$ cat config.mk
export PLATFORM = asap7
export DESIGN_NAME = alu_seq
export DESIGN_NICKNAME = d
export VERILOG_FILES = /design/src/rtl/alu_seq.sv
export SDC_FILE = /design/constraint.sdc
export NUM_CORES = 1
export LEC_CHECK = 0
export BUFFER_PORTS_ARGS = -buffer_cell BUFx2_ASAP7_75t_R
export CORE_MARGIN = 0.5
export CORE_UTILIZATION = 40
export CORNER = BC
export CTS_BUF_LIST = BUFx16f_ASAP7_75t_R
export CTS_CLUSTER_SIZE = 20
export DETAILED_ROUTE_END_ITERATION = 10
export GPL_ROUTABILITY_DRIVEN = 0
export SYNTH_ARGS = -nofsm -noshare
export SYNTH_HDL_FRONTEND = slang
export SYNTH_SLANG_ARGS = --single-unit
$ cat constraint.sdc
# times in ps, capacitances in fF
create_clock -name clk -period 340 [get_ports clk]
set_input_delay 17 -clock clk [delete_from_list [all_inputs] [get_ports clk]]
set_output_delay 17 -clock clk [all_outputs]
set_load 2 [all_outputs]
$ cat src/rtl/alu_seq.sv
// Sequential ALU with registered result/flags and a start/ready/done handshake.
// Single-cycle ops finish one edge after accept; shifts and MUL iterate one step per cycle.
module alu_seq #(
   parameter int unsigned WIDTH  = 8,
   parameter bit          MUL_EN = 1'b1
) (
   input  logic             clk,
   input  logic             rst,
   input  logic             start,
   input  logic [3:0]       fn,
   input  logic [WIDTH-1:0] a,
   input  logic [WIDTH-1:0] b,
   output logic             ready,
   output logic             done,
   output logic [WIDTH-1:0] res,
   output logic             fz,
   output logic             fc,
   output logic             fneg,
   output logic             fv,
   output logic             err
);

   localparam logic [1:0] IDLE  = 2'd0;
   localparam logic [1:0] SHIFT = 2'd1;
   localparam logic [1:0] MULT  = 2'd2;

   localparam logic [WIDTH-1:0] WMAX = WIDTH'(WIDTH);
   localparam logic [WIDTH-1:0] ONE  = WIDTH'(1);
   localparam int unsigned      MSB  = WIDTH - 1;

   logic [1:0]         state_q, state_d;
   logic [WIDTH-1:0]   cnt_q, cnt_d;
   logic [3:0]         op_q;
   logic [WIDTH-1:0]   a_q, b_q;
   logic [WIDTH-1:0]   work_q, work_d;
   logic               sc_q, sc_d;
   logic [2*WIDTH-1:0] prod_q, prod_d;
   logic               pend_q, pend_d;
   logic [WIDTH-1:0]   res_q, res_d;
   logic               fz_q, fz_d, fc_q, fc_d, fneg_q, fneg_d, fv_q, fv_d;
   logic               done_q, err_q, err_d;

   logic               accept, fn_shift, fn_mul, cin, legal, c, v;
   logic [WIDTH-1:0]   n_sh, r;
   logic [WIDTH:0]     mul_sum, add_w, sub_w;

   assign ready    = (state_q == IDLE);
   assign accept   = start && ready;
   assign fn_shift = (fn == 4'h7) || (fn == 4'h8) || (fn == 4'h9);
   assign fn_mul   = MUL_EN && (fn == 4'hA);
   assign n_sh     = (a >= WMAX) ? WMAX : a;

   // Shift-add multiplier: upper half accumulates, lower half holds the remaining multiplier bits.
   assign mul_sum = {1'b0, prod_q[2*WIDTH-1:WIDTH]} + (prod_q[0] ? {1'b0, b_q} : '0);

   assign cin   = op_q[0] & fc_q;
   assign add_w = {1'b0, b_q} + {1'b0, a_q} + {{WIDTH{1'b0}}, cin};
   assign sub_w = {1'b0, b_q} - {1'b0, a_q} - {{WIDTH{1'b0}}, cin};

   always_comb begin
      state_d = state_q;
      cnt_d   = cnt_q;
      work_d  = work_q;
      sc_d    = sc_q;
      prod_d  = prod_q;
      pend_d  = 1'b0;
      case (state_q)
         IDLE: begin
            if (accept) begin
               work_d = b;
               sc_d   = 1'b0;
               prod_d = {{WIDTH{1'b0}}, a};
               if (fn_shift && (n_sh != '0)) begin
                  state_d = SHIFT;
                  cnt_d   = n_sh;
               end else if (fn_mul) begin
                  state_d = MULT;
                  cnt_d   = WMAX;
               end else begin
                  pend_d = 1'b1;
               end
            end
         end
         SHIFT, MULT: begin
            if (state_q == SHIFT) begin
               case (op_q)
                  4'h7: begin
                     sc_d   = work_q[MSB];
                     work_d = {work_q[WIDTH-2:0], 1'b0};
                  end
                  4'h8: begin
                     sc_d   = work_q[0];
                     work_d = {1'b0, work_q[WIDTH-1:1]};
                  end
                  default: begin
                     sc_d   = work_q[0];
                     work_d = {work_q[MSB], work_q[WIDTH-1:1]};
                  end
               endcase
            end else begin
               prod_d = {mul_sum, prod_q[WIDTH-1:1]};
            end
            cnt_d = cnt_q - ONE;
            if (cnt_q == ONE) begin
               state_d = IDLE;
               pend_d  = 1'b1;
            end
         end
         default: state_d = IDLE;
      endcase
   end

   always_comb begin
      r     = '0;
      c     = 1'b0;
      v     = 1'b0;
      legal = 1'b1;
      case (op_q)
         4'h0, 4'h1: begin
            r = add_w[WIDTH-1:0];
            c = add_w[WIDTH];
            v = (b_q[MSB] == a_q[MSB]) && (r[MSB] != b_q[MSB]);
         end
         4'h2, 4'h3: begin
            r = sub_w[WIDTH-1:0];
            c = sub_w[WIDTH];
            v = (b_q[MSB] != a_q[MSB]) && (r[MSB] != b_q[MSB]);
         end
         4'h4: r = b_q & a_q;
         4'h5: r = b_q | a_q;
         4'h6: r = b_q ^ a_q;
         4'h7, 4'h8, 4'h9: begin
            r = work_q;
            c = sc_q;
         end
         4'hA: begin
            if (MUL_EN) begin
               r = prod_q[WIDTH-1:0];
               c = |prod_q[2*WIDTH-1:WIDTH];
            end else begin
               legal = 1'b0;
            end
         end
         default: legal = 1'b0;
      endcase

      res_d  = res_q;
      fz_d   = fz_q;
      fc_d   = fc_q;
      fneg_d = fneg_q;
      fv_d   = fv_q;
      err_d  = 1'b0;
      if (pend_q) begin
         if (legal) begin
            res_d  = r;
            fz_d   = (r == '0);
            fc_d   = c;
            fneg_d = r[MSB];
            fv_d   = v;
         end else begin
            res_d = b_q;
            err_d = 1'b1;
         end
      end
   end

   always_ff @(posedge clk) begin
      if (rst) begin
         state_q <= IDLE;
         cnt_q   <= '0;
         op_q    <= '0;
         a_q     <= '0;
         b_q     <= '0;
         work_q  <= '0;
         sc_q    <= 1'b0;
         prod_q  <= '0;
         pend_q  <= 1'b0;
         res_q   <= '0;
         fz_q    <= 1'b0;
         fc_q    <= 1'b0;
         fneg_q  <= 1'b0;
         fv_q    <= 1'b0;
         done_q  <= 1'b0;
         err_q   <= 1'b0;
      end else begin
         state_q <= state_d;
         cnt_q   <= cnt_d;
         work_q  <= work_d;
         sc_q    <= sc_d;
         prod_q  <= prod_d;
         pend_q  <= pend_d;
         res_q   <= res_d;
         fz_q    <= fz_d;
         fc_q    <= fc_d;
         fneg_q  <= fneg_d;
         fv_q    <= fv_d;
         done_q  <= pend_q;
         err_q   <= err_d;
         if (accept) begin
            op_q <= fn;
            a_q  <= a;
            b_q  <= b;
         end
      end
   end

   assign done = done_q;
   assign res  = res_q;
   assign fz   = fz_q;
   assign fc   = fc_q;
   assign fneg = fneg_q;
   assign fv   = fv_q;
   assign err  = err_q;

endmodule

## Word level (Yosys, flattened, before mapping)

Index checks and enable logic that the tools add are counted.

- Bitwise logic cells: 5
- Add/subtract/negate cells: 6
- Muxes and demuxes: 33
- Reductions and logical operators: 24
- Order comparisons: 1
- Eq/ne operators: 27

Operator list:

| kind | number |
|---|---|
| 8-bit 2-to-1 mux | 8 |
| 8-bit one-hot mux with 7 select lines | 1 |
| 8-bit one-hot mux with 2 select lines | 3 |
| 16-bit 2-to-1 mux | 2 |
| 16-bit one-hot mux with 2 select lines | 1 |
| 4-bit equality test, second input constant | 6 |
| 4-bit by 3-bit equality test with 1-bit output, second input constant | 5 |
| 8-bit by 8-bit adder with 9-bit output | 2 |
| 3-bit AND reduction | 4 |
| 11-bit OR reduction | 1 |
| 9-bit by 1-bit adder with 9-bit output | 1 |
| 1-bit 2-to-1 mux | 9 |
| 8-bit by 8-bit subtractor with 9-bit output | 1 |
| 9-bit by 1-bit subtractor with 9-bit output | 1 |
| 8-bit bitwise AND | 1 |
| 4-bit by 2-bit equality test with 1-bit output, second input constant | 2 |
| 8-bit by 1-bit equality test with 1-bit output, second input constant | 1 |
| 8-bit by 4-bit greater-or-equal comparator with 1-bit output, second input constant | 1 |
| 8-bit logical NOT | 1 |
| 2-bit 2-to-1 mux | 4 |
| 8-bit OR | 1 |
| 8-bit nonzero test | 1 |
| 2-bit OR reduction | 4 |
| 8-bit OR reduction | 1 |
| other kinds (24) | 34 |

- Register bits after elaboration: 70
- Logic and storage cells: 113

## Logic depth before layout (Yosys ltp)

Gate-level depths: netlist (run 1).

- Word-level depth: 7
- Depth in mapped cells: 13
- Depth with buffers taken out: 12

## Least setup slack after synthesis (run 1)

Ideal clock, no wire load.

- Path type: register to register
- Start: reg b_q[0]
- End: reg prod_q[14]
- Arrival time: 309.5 ps
- Library setup time: 15.0 ps
- Required time: 325.0 ps
- Stages on the path, launching flop included: 14
- Buffers on the path: 2
- Slack: 15.5 ps
- Path through: DFFHQNx1 > BUFx2 > OR3x1 > BUFx2 > OA33x2 > OA21x2 > FAx1 > FAx1 > FAx1 > FAx1 > XNOR2x2 > XNOR2x2 > AO32x1 > AND2x2

- Cells in the longest elaborated chain, start to end: 4

RTL lines:

| item | line | text |
|---|---|---|
| start: declaration | 34 | `logic [WIDTH-1:0] a_q, b_q;` |
| start signal: assignment | 173 | `b_q <= '0;` |
| start signal: assignment | 202 | `b_q <= b;` |
| 8-bit 2-to-1 mux | 54 | `assign mul_sum = {1'b0, prod_q[2*WIDTH-1:WIDTH]} + (prod_q[0] ? {1'b0, b_q} : '0);` |
| 8-bit by 8-bit adder with 9-bit output | 54 |  |
| 16-bit 2-to-1 mux | 85 | `if (state_q == SHIFT) begin` |
| 16-bit one-hot mux with 2 select lines | 67 | `case (state_q)` |
| end signal: assignment | 190 | `prod_q <= prod_d;` |
| end: declaration | 37 | `logic [2*WIDTH-1:0] prod_q, prod_d;` |

Every way passes these cells. The select of a mux whose other input is x is not followed.
A chain may end at the register's enable or synchronous reset.

## Worst setup path after layout (run 1)

Same ends and word-level chain as after synthesis.

==> results of run 1 <==
==> repair_timing <==
action	4_1_cts	5_1_grt
hold buffers	5	0
setup endpoints to repair	0	0
setup buffers	0	0
hold endpoints to repair	5	0
==> area by class of cell <==
class | instances | area (um^2) | share of cell area, %
Multi-Input combinational cell | 388 | 44.4 | 56.5
Inverter | 72 | 3.16 | 4.03
Timing Repair Buffer | 57 | 4.37 | 5.57
Sequential cell | 70 | 20.4 | 26.0
Clock inverter | 6 | 0.481 | 0.612
Tap cell | 98 | 2.86 | 3.64
Clock buffer | 9 | 2.89 | 3.67
==> cell families (layout without fill, tap and decap cells) <==
family	after synthesis	count (layout)	share of synthesized area, %
AOI/OAI and AO/OA	177	177	30.7
xor gates and xnor gates	25	25	5.69
adders and majority gates	25	25	5.58
buffers and inverters	104	144	8.05
DFF	70	70	29.0
and+or+nand+nor	161	161	21.1
==> per-layer routing <==
metal | global-route usage (%) | routed length (um) | vias to the layer above
M1 | - | - | 2057
M2 | 22.1 | 647 | 2923
M3 | 19.9 | 810 | 279
M4 | 2.24 | 112 | 29
M5 | 2.13 | 25 | 0
M6 | 0 | 0 | 0
M7 | 0 | 0 | -
==> registers in the layout, indices dropped and copies added (netlist names), 2 cells and up <==
| signal | cells |
|---|---|
| b_q | 8 |
| op_q | 4 |
| res | 8 |
| a_q | 8 |
| prod_q | 16 |
| work_q | 8 |
| cnt_q | 8 |
| state_q | 2 |
==> worst min path at each step <==
stage	to	from	slack (ps)
global placement	res[2]$_SDFFE_PP0P_	res[2]$_SDFFE_PP0P_	36
global route	b_q[6]$_SDFFE_PP0P_	b[6]	0.8
finish	b_q[6]$_SDFFE_PP0P_	b[6]	2
CTS	b_q[7]$_SDFFE_PP0P_	b[7]	0.3
floorplan	done$_SDFF_PP0_	rst	16
detailed placement	res[0]$_SDFFE_PP0P_	res[0]$_SDFFE_PP0P_	36
==> worst max-delay path, delay by kind of cell, from the launching register on <==
kind | cells | cell delay, ps
xor gates and xnor gates | 2 | 49
AOI/OAI and AO/OA | 3 | 68
DFF | 1 | 57
adders and majority gates | 4 | 100
and+or+nand+nor | 2 | 47
==> cell usage in the layout (no fill, tap or decap), types with 15 or more instances in the layout <==
cell	Yosys	routed
BUFx2	28	42
AO21x1	27	27
NAND2x1	32	32
BUFx3	2	15
OR2x2	17	17
MAJx2	16	16
AND3x1	16	16
NOR2x1	25	25
OA211x2	34	34
OA21x2	33	33
AND2x2	28	28
XNOR2x2	20	20
DFFHQNx1	70	70
INVx1	71	71
OR3x1	18	18
AO221x1	20	20
==> per-stage QoR <==
stage                     std cells  util [%]  instance area (um^2)  total power [mW]  hold WS, ps
final                           700      44.9                  78.6              1.17         2.12
after global routing            700      44.9                  78.6              1.20        0.798
after detailed placement        680      42.8                  74.9             0.774         36.2
after CTS                       700      44.9                  78.6              1.17        0.344
after floorplan                 562         -                  70.5             0.723         16.1
after global placement          680      42.8                  74.9             0.772         35.8
==> Yosys cell counts (all sizes together) <==
master,instances
AND4,10
AO32,6
OAI22,5
OA222,9
OR5,1
AOI21,11
NOR2,25
AOI221,4
AO21,27
OA21,33
OR4,5
AND2,29
AO22,1
BUF,32
AO221,20
NOR3,3
OA31,1
FA,9
OA33,2
MAJ,16
OR2,18
XOR2,5
AND5,3
OA211,34
OA22,6
AOI22,1
AOI211,4
NAND2,32
OAI21,13
XNOR2,20
OR3,18
DFFHQN,70
INV,72
NAND3,1
AND3,16
==> power by group <==
group	internal (mW)	total, mW	switching, mW
sequential	0.358	0.402	0.0437
combinational	0.187	0.367	0.180
clock	0.249	0.400	0.150
==> flow_metrics.py, run 1 <==
metrics = {
    "yosys": {
        "synthesis.area_um2": 70.5,
        "synth_cell_types": 41,
        "synth_area_leaders": "DFFHQNx1 29%, OA211x2 5.6%, OA21x2 4.8%",
        "synth-seq-cells": 70,
        "postSynthNetCount": 594,
        "yosysTopAreaCell": "DFFHQNx1",
        "ys_warn_count": 1,
        "synth_top_cell_area_share_pct": 29.0,
        "syn_avg_cell_area_um2": 0.125,
        "netlist_instances": 562,
        "ys_seq_area_share_pct": 29.0,
    },
    "critical_path": {
        "critPathSlowestCell": "DFFHQNx1",
        "r2r_cells": 11,
        "crit_required_ps": 373,
        "critical_path_class": "flop to flop",
        "reg2reg_setup_slack_ps": 12,
        "rr_startpoint": "b_q[0]$_SDFFE_PP0P_",
        "timing.rr.end": "prod_q[14]$_SDFFE_PP0P_",
        "startpoint": "b_q[0]$_SDFFE_PP0P_",
        "worst-path-max-fanout": 9,
        "max_stage_delay_ps": 57,
        "cp-start-kind": "flop",
        "crit_path_end": "prod_q[14]$_SDFFE_PP0P_",
        "crit_top_cell": "FAx1",
        "crit_chain": "OR3x1 -> OA33x2 -> OA21x2 -> FAx1 -> FAx1 -> FAx1 -> FAx1 -> XNOR2x2 -> XNOR2x2 -> AO32x1 -> AND2x2",
        "critical_path_arrival_ps": 361,
        "crit_path_end_kind": "flop",
    },
    "timing": {
        "setup_viol": 0,
        "worst_slack_ps": 11.8,
        "rsz0062_at_grt": "false",
        "min_period_ps": 328,
        "tns_ps": 0,
        "tightest_slew_ps": 122,
        "period_share_pct": 96.5,
        "skew_ps": 3.85,
        "slew_headroom_pct": 62.0,
        "drv_slew": 0,
        "hold_viol": 0,
        "fmax_ghz": 3.05,
    },
    "clock_network": {
        "clock_latency_ps": 38,
        "cts_buffers": 9,
        "clk_pin_slew_worst_paths_ps": 9,
        "cts-resized-gates": 0,
        "clock-sinks": 70,
        "cts_buffer_depth": 2,
        "cts-htree-levels": 3,
        "cts_root_buf": "BUFx16f",
        "cts_tree": "done",
    },
    "floorplan": {
        "die_h_um": 14.3,
        "start_util_pct": 40.3,
        "rows": 49,
        "core_um2": 175,
        "die_x_um": 14.3,
        "io_pins": 38,
        "die-area_um2": 204,
    },
    "hold_path": {
        "hold_path_class": "primary input to flop",
        "hold_path_depth": 2,
    },
    "final_layout": {
        "diodes": 0,
        "area_growth_pct": 11.5,
        "nets": 630,
        "fillers": 906,
        "drive_above_1_share_pct": 41.0,
    },
    "routing": {
        "route.detailed.drc": 0,
        "drt_wl_total_mm": 1.60,
        "drtIter0Drc": 155,
        "viasPerCell": 7.55,
        "drtPass1Iterations": 6,
        "drtAntennaViolNets": 0,
        "vias": 5288,
        "routedWlPerCell_um": 2.28,
    },
    "outcome": {
        "status": "finished clean",
    },
    "placement": {
        "portBuffers": 37,
        "preCtsSetupSlack_ps": 12.3,
        "place_hpwl_mm": 1.26,
    },
    "run": {
        "drv_cap": 0,
    },
    "grt": {
        "grtUsageTotal_pct": 9.61,
        "grt_pass1_vias": 4889,
        "grt_max_degree": 24,
        "grt-ovfl-total": 0,
        "grt_pass1_wl_mm": 2.48,
    },
    "power_and_ir_drop": {
        "p_per_area_mw_per_mm2": 14900,
        "ir_drop_uv": 4710,
        "p_leak_nw": 50.9,
    },
}
Note: power is estimated with default switching activity, not from simulation.
==> run 2, diff against run 1 <==
- ABC_AREA: default -> 1
- CTS_CLUSTER_SIZE: 20 -> 24
==> run 2 against run 1 <==
Against the previous run: clock power up 9.0%; sequential power up 42%; final area grew 10%; core utilization grew 0.16 points; largest cell class unchanged; highest routed layer unchanged.
==> flow_metrics.py, run 2 <==
metrics = {
    "hold_path": {
        "hold_path_class": "primary input to flop",
    },
    "clock_network": {
        "clk_pin_slew_worst_paths_ps": 9,
        "cts-htree-levels": 3,
        "cts_buffers": 9,
        "ctsHoldBuffers": 12,
        "clock_latency_ps": 43,
        "cts_root_buf": "BUFx16f",
        "post-cts-setup-buffers": 0,
        "clock-sinks": 70,
        "cts_buffer_depth": 2,
        "cts-resized-gates": 0,
        "cts_tree": "done",
    },
    "power_and_ir_drop": {
        "p_seq_share_pct": 25.8,
        "switching_share_pct": 45.1,
        "ir_drop_uv": 5010,
        "p_per_area_mw_per_mm2": 25500,
        "combPwrFrac_pct": 54.4,
        "p_int_mw": 1.21,
        "p_leak_nw": 53.8,
        "power_switching_uw": 994,
        "clockPowerShare_pct": 19.8,
    },
    "run": {
        "drv_cap": 0,
    },
    "final_layout": {
        "fin_util_pct": 45.1,
        "drive_above_1_share_pct": 26.5,
        "top_register": "prod_q",
        "nets": 744,
        "area_growth_pct": 10.7,
        "largest_reg_flops": 16,
        "diodes": 0,
        "final_cell_mix": "105 x INVx1, 77 x NAND2x1, 75 x NOR2x1",
        "finalNonFillerCells": 819,
        "layout_commonest_cell": "INVx1",
    },
    "timing": {
        "rsz0062_at_grt": "false",
        "slew_headroom_pct": 44.4,
        "tns_ps": 0,
        "min_period_ps": 300,
        "drv_slew": 0,
        "tightest_slew_ps": 178,
        "fmax_ghz": 3.34,
        "hold_viol": 0,
        "skew_ps": 7.34,
        "fin_hold_ws_ps": 3.31,
        "setup_viol": 0,
        "period_share_pct": 88.1,
    },
    "floorplan": {
        "io_pins": 38,
        "core_um2": 192,
        "start_util_pct": 40.7,
        "die-area_um2": 224,
        "die_h_um": 15.0,
        "rows": 51,
        "die_x_um": 15.0,
    },
    "yosys": {
        "synthesis.area_um2": 78.1,
        "synthArstFlopShare_pct": 0,
        "synth-seq-cells": 70,
        "syn_avg_cell_area_um2": 0.116,
        "synth_area_leaders": "DFFHQNx1 26%, NAND2x1 8.6%, NOR2x1 8.4%",
        "ys_warn_count": 1,
        "netlist_instances": 674,
        "ys_seq_area_share_pct": 26.1,
        "postSynthNetCount": 706,
        "synth_top_cell_area_share_pct": 26.1,
        "synth_cell_types": 44,
        "synth-main-ff-cell": "DFFHQNx1",
        "yosysTopAreaCell": "DFFHQNx1",
        "ys_top_cells_by_count": "105 x INVx1, 77 x NAND2x1, 75 x NOR2x1, 70 x DFFHQNx1, 47 x AOI21x1",
        "yosysMostFrequentCell": "INVx1",
    },
    "placement": {
        "portBuffers": 37,
        "place_hpwl_mm": 1.41,
        "place_inst": 791,
    },
    "critical_path": {
        "crit_required_ps": 364,
        "cp-start-kind": "flop",
        "worst-path-max-fanout": 4,
        "critical_path_arrival_ps": 323,
        "critical_path_class": "flop to flop",
        "crit_path_end_kind": "flop",
    },
    "grt": {
        "grtUsageTotal_pct": 9.83,
        "grt_pass1_wl_mm": 2.78,
        "grt_pass1_vias": 5458,
        "grt_max_degree": 33,
        "grt-ovfl-total": 0,
    },
    "routing": {
        "drtPass1Iterations": 4,
        "routedWlPerCell_um": 2.12,
        "viasPerCell": 6.94,
        "drtIter0Drc": 93,
        "vias": 5681,
        "drtAntennaViolNets": 0,
        "drt_wl_total_mm": 1.73,
        "route.detailed.drc": 0,
    },
    "outcome": {
        "status": "finished clean",
    },
}
run 2: changes by cell type in the layout (fill, tap and decap cells not counted), sizes merged, moves of 15 or more:
cell | before | now
OR3 | 18 | 1
OAI21 | 13 | 34
AO221 | 20 | 3
INV | 78 | 118
XNOR2 | 20 | 5
NAND2 | 32 | 83
AOI21 | 11 | 47
NOR2 | 25 | 80
OA211 | 34 | 3
run 2: logic make-up after synthesis:
family | synth area share [%]
adder cells (fa/ha/maj) | 3.02
AND/OR/NAND/NOR | 28.4
buffers and inverters | 10.1
XOR/XNOR | 3.34
AO/OA/AOI/OAI | 29.1
flip-flops | 26.1
run 2: through the flow:
stage	power (mW)	cell area (um^2)	setup slack, ps
final	2.20	86.4	40.5
after global routing	2.28	86.4	29.5
after CTS	2.21	86.4	45.5
after detailed placement	1.77	81.7	43.7
after global placement	1.76	81.7	47.8
after floorplan	1.66	78.1	46.9
run 2: path summary, 6_finish.rpt:
| kind | slack (ps) | cells past startpoint | to | startpoint |
|---|---|---|---|---|
| setup reg to reg | 40 | 13 | fz$_SDFFE_PP0P_ | fc$_SDFFE_PP0P_ |
| hold reg to reg | 43 | 1 | prod_q[3]$_SDFFE_PP0P_ | prod_q[3]$_SDFFE_PP0P_ |
| hold / removal | 3 | 4 | a_q[3]$_SDFFE_PP0P_ | a[3] |
| setup / recovery | 40 | 13 | fz$_SDFFE_PP0P_ | fc$_SDFFE_PP0P_ |
run 2: final cells by class:
cell class | count | area [um^2]
Inverter | 113 | 5.12
Multi-Input combinational cell | 462 | 49.8
Clock inverter | 6 | 0.700
Tap cell | 102 | 2.97
Fill cell | 986 | 105
Clock buffer | 10 | 3.21
Timing Repair Buffer | 56 | 4.18
Sequential cell | 70 | 20.4
run 2: power by group through the flow:
stage,clock network (mW),registers [mW],logic (mW)
floorplan,0,0.531,1.13
global placement,0,0.576,1.18
detailed placement,0,0.578,1.19
CTS,0.439,0.569,1.20
global route,0.449,0.576,1.25
finish,0.436,0.569,1.20
run 2: critical path: stages, from the launching register on:
cell and delay (ps):
DFFHQNx1 47, NOR2x1 19, INVx1 16, MAJx2 22, FAx1 30, MAJx2 33
AOI21x1 15, NOR2x1 12, OAI21x1 19, XOR2x1 26, NOR2x2 12, NOR2x1 12
NAND2x1 8, AOI21x1 9
run 2: layer usage:
metal | vias up | track usage (%) | routed length (um)
M4 | 27 | 2.99 | 118
M6 | 0 | 0 | 0
M7 | - | 0 | 0
M2 | 3151 | 21.4 | 671
M1 | 2262 | - | -
M3 | 241 | 21.4 | 920
M5 | 0 | 1.60 | 24
==> run 3, diff against run 2 <==
- CELL_PAD_IN_SITES_DETAIL_PLACEMENT: default -> 1
- CELL_PAD_IN_SITES_GLOBAL_PLACEMENT: default -> 2
- PLACE_DENSITY_LB_ADDON: default -> 0.1
==> run 3 against run 2 <==
Against the previous run: sequential share of layout area is 0.16 points higher; final area is 0.69% lower; wire length is 16% higher; setup slack better by 4.5 ps; combinational power hardly changed; global-route usage is 1.4 points higher; core utilization is 0.31 points lower; total power is 0.48% lower; clock skew is 3.7 ps lower.
==> flow_metrics.py, run 3 (synthesis gave the netlist of run 2 again) <==
metrics = {
    "critical_path": {
        "rr_startpoint": "prod_q[0]$_SDFFE_PP0P_",
        "critical_path_class": "flop to flop",
        "worst-path-max-fanout": 6,
        "timing.rr.end": "prod_q[13]$_SDFFE_PP0P_",
        "critical_path_arrival_ps": 323,
        "crit_path_end_kind": "flop",
        "cp-start-kind": "flop",
        "crit_required_ps": 368,
        "reg2reg_setup_slack_ps": 45,
        "r2r_cells": 11,
    },
    "outcome": {
        "status": "finished clean",
    },
    "clock_network": {
        "post-cts-setup-buffers": 0,
        "cts_buffers": 9,
        "cts-htree-levels": 3,
        "clock-sinks": 70,
        "cts_tree": "done",
        "cts-resized-gates": 0,
        "clock_latency_ps": 38,
        "clk_pin_slew_worst_paths_ps": 10,
        "cts_buffer_depth": 2,
        "cts_root_buf": "BUFx16f",
    },
    "timing": {
        "drv_slew": 0,
        "min_period_ps": 295,
        "skew_ps": 3.60,
        "slew_headroom_pct": 42.2,
        "worst_slack_ps": 45.0,
        "tightest_slew_ps": 185,
        "tns_ps": 0,
        "period_share_pct": 86.8,
        "hold_viol": 0,
        "fmax_ghz": 3.39,
        "rsz0062_at_grt": "false",
        "setup_viol": 0,
    },
    "floorplan": {
        "rows": 51,
        "core_um2": 192,
        "die-area_um2": 224,
        "die_x_um": 15.0,
        "io_pins": 38,
        "start_util_pct": 40.7,
        "die_h_um": 15.0,
    },
    "final_layout": {
        "area_growth_pct": 9.89,
        "fillers": 1302,
        "top_register": "prod_q",
        "drive_above_1_share_pct": 26.4,
        "nets": 743,
        "finalNonFillerCells": 818,
        "final_cell_mix": "105 x INVx1, 77 x NAND2x1, 75 x NOR2x1",
        "layout_commonest_cell": "INVx1",
        "diodes": 0,
        "largest_reg_flops": 16,
    },
    "placement": {
        "place_inst": 790,
        "place_hpwl_mm": 1.60,
        "portBuffers": 37,
        "preCtsSetupSlack_ps": 38.5,
    },
    "routing": {
        "drt_wl_total_mm": 2.01,
        "drtPass1Iterations": 4,
        "drtIter0Drc": 170,
        "drtAntennaViolNets": 0,
        "viasPerCell": 7.11,
        "route.detailed.drc": 0,
        "routedWlPerCell_um": 2.45,
        "vias": 5812,
    },
    "hold_path": {
        "hold_path_startpoint": "a[7]",
        "hold_path_depth": 4,
        "min_to": "a_q[7]$_SDFFE_PP0P_",
        "hold_path_class": "primary input to flop",
    },
    "grt": {
        "grt-ovfl-total": 0,
        "grt_max_degree": 33,
        "grt_pass1_wl_mm": 3.08,
        "grt_pass1_vias": 5510,
        "grtUsageTotal_pct": 11.2,
    },
    "run": {
        "drv_cap": 0,
    },
    "power_and_ir_drop": {
        "p_per_area_mw_per_mm2": 25500,
        "ir_drop_uv": 4920,
        "finalPower_mw": 2.19,
        "p_leak_nw": 53.4,
    },
}
-- run 3: worst max path at each step --
stage,startpoint,to,slack (ps),cells past startpoint
3_3_place_gp,prod_q[0]$_SDFFE_PP0P_,prod_q[13]$_SDFFE_PP0P_,45,11
3_5_place_dp,prod_q[0]$_SDFFE_PP0P_,prod_q[13]$_SDFFE_PP0P_,38,11
4_1_cts,prod_q[0]$_SDFFE_PP0P_,prod_q[13]$_SDFFE_PP0P_,42,11
2_1_floorplan,b_q[1]$_SDFFE_PP0P_,prod_q[13]$_SDFFE_PP0P_,47,11
6_report,prod_q[0]$_SDFFE_PP0P_,prod_q[13]$_SDFFE_PP0P_,45,11
5_1_grt,prod_q[0]$_SDFFE_PP0P_,prod_q[13]$_SDFFE_PP0P_,28,11
-- run 3: critical path: stages, from the launching register on --
cell and delay (ps):
DFFHQNx1 48, INVx1 26, NAND2x1 26, AOI21x1 13, AOI21x1 13, FAx1 19, FAx1 27, FAx1 30
FAx1 40, INVx1 9, AO32x1 18, AND2x2 14
-- run 3: layout make-up --
cell class / instances / area, um^2 / share of cell area [%]
inverter: 113 / 5.12 / 5.96
clock buffer: 9 / 2.89 / 3.36
multi-input combinational: 462 / 49.8 / 58.1
timing repair buffer: 55 / 4.10 / 4.77
tap: 102 / 2.97 / 3.46
sequential: 70 / 20.4 / 23.8
clock inverter: 7 / 0.510 / 0.594
-- run 3: per-layer routing --
layer / vias to the layer above / wire, um / global-route usage (%)
M1: 2259 / - / -
M2: 3286 / 878 / 27.6
M3: 219 / 992 / 22.8
M4: 48 / 100 / 1.82
M5: 0 / 36 / 2.03
M6: 0 / 0 / 0
M7: - / 0 / 0
-- run 3: report_power, final --
part           internal (mW)  switching, mW  leakage (nW)
Clock                  0.249          0.158          3.28
Combinational          0.473          0.741          38.7
Sequential             0.458          0.113          11.4
-- run 3: timing repair --
item / 4_1_cts / 5_1_grt
endpoints found under the setup margin: 0 / 0
hold buffers: 12 / 0
endpoints found under the hold margin: 12 / 0
-- run 3: stage by stage --
| stage | hold slack (ps) | area, um^2 | util [%] |
|---|---|---|---|
| 2_1_floorplan | 22.6 | 78.1 | - |
| 4_1_cts | 4.73 | 85.8 | 44.7 |
| 3_5_place_dp | 35.6 | 81.6 | 42.5 |
| 5_1_grt | 4.86 | 85.8 | 44.7 |
| 6_report | 5.79 | 85.8 | 44.7 |
| 3_3_place_gp | 35.3 | 81.6 | 42.5 |
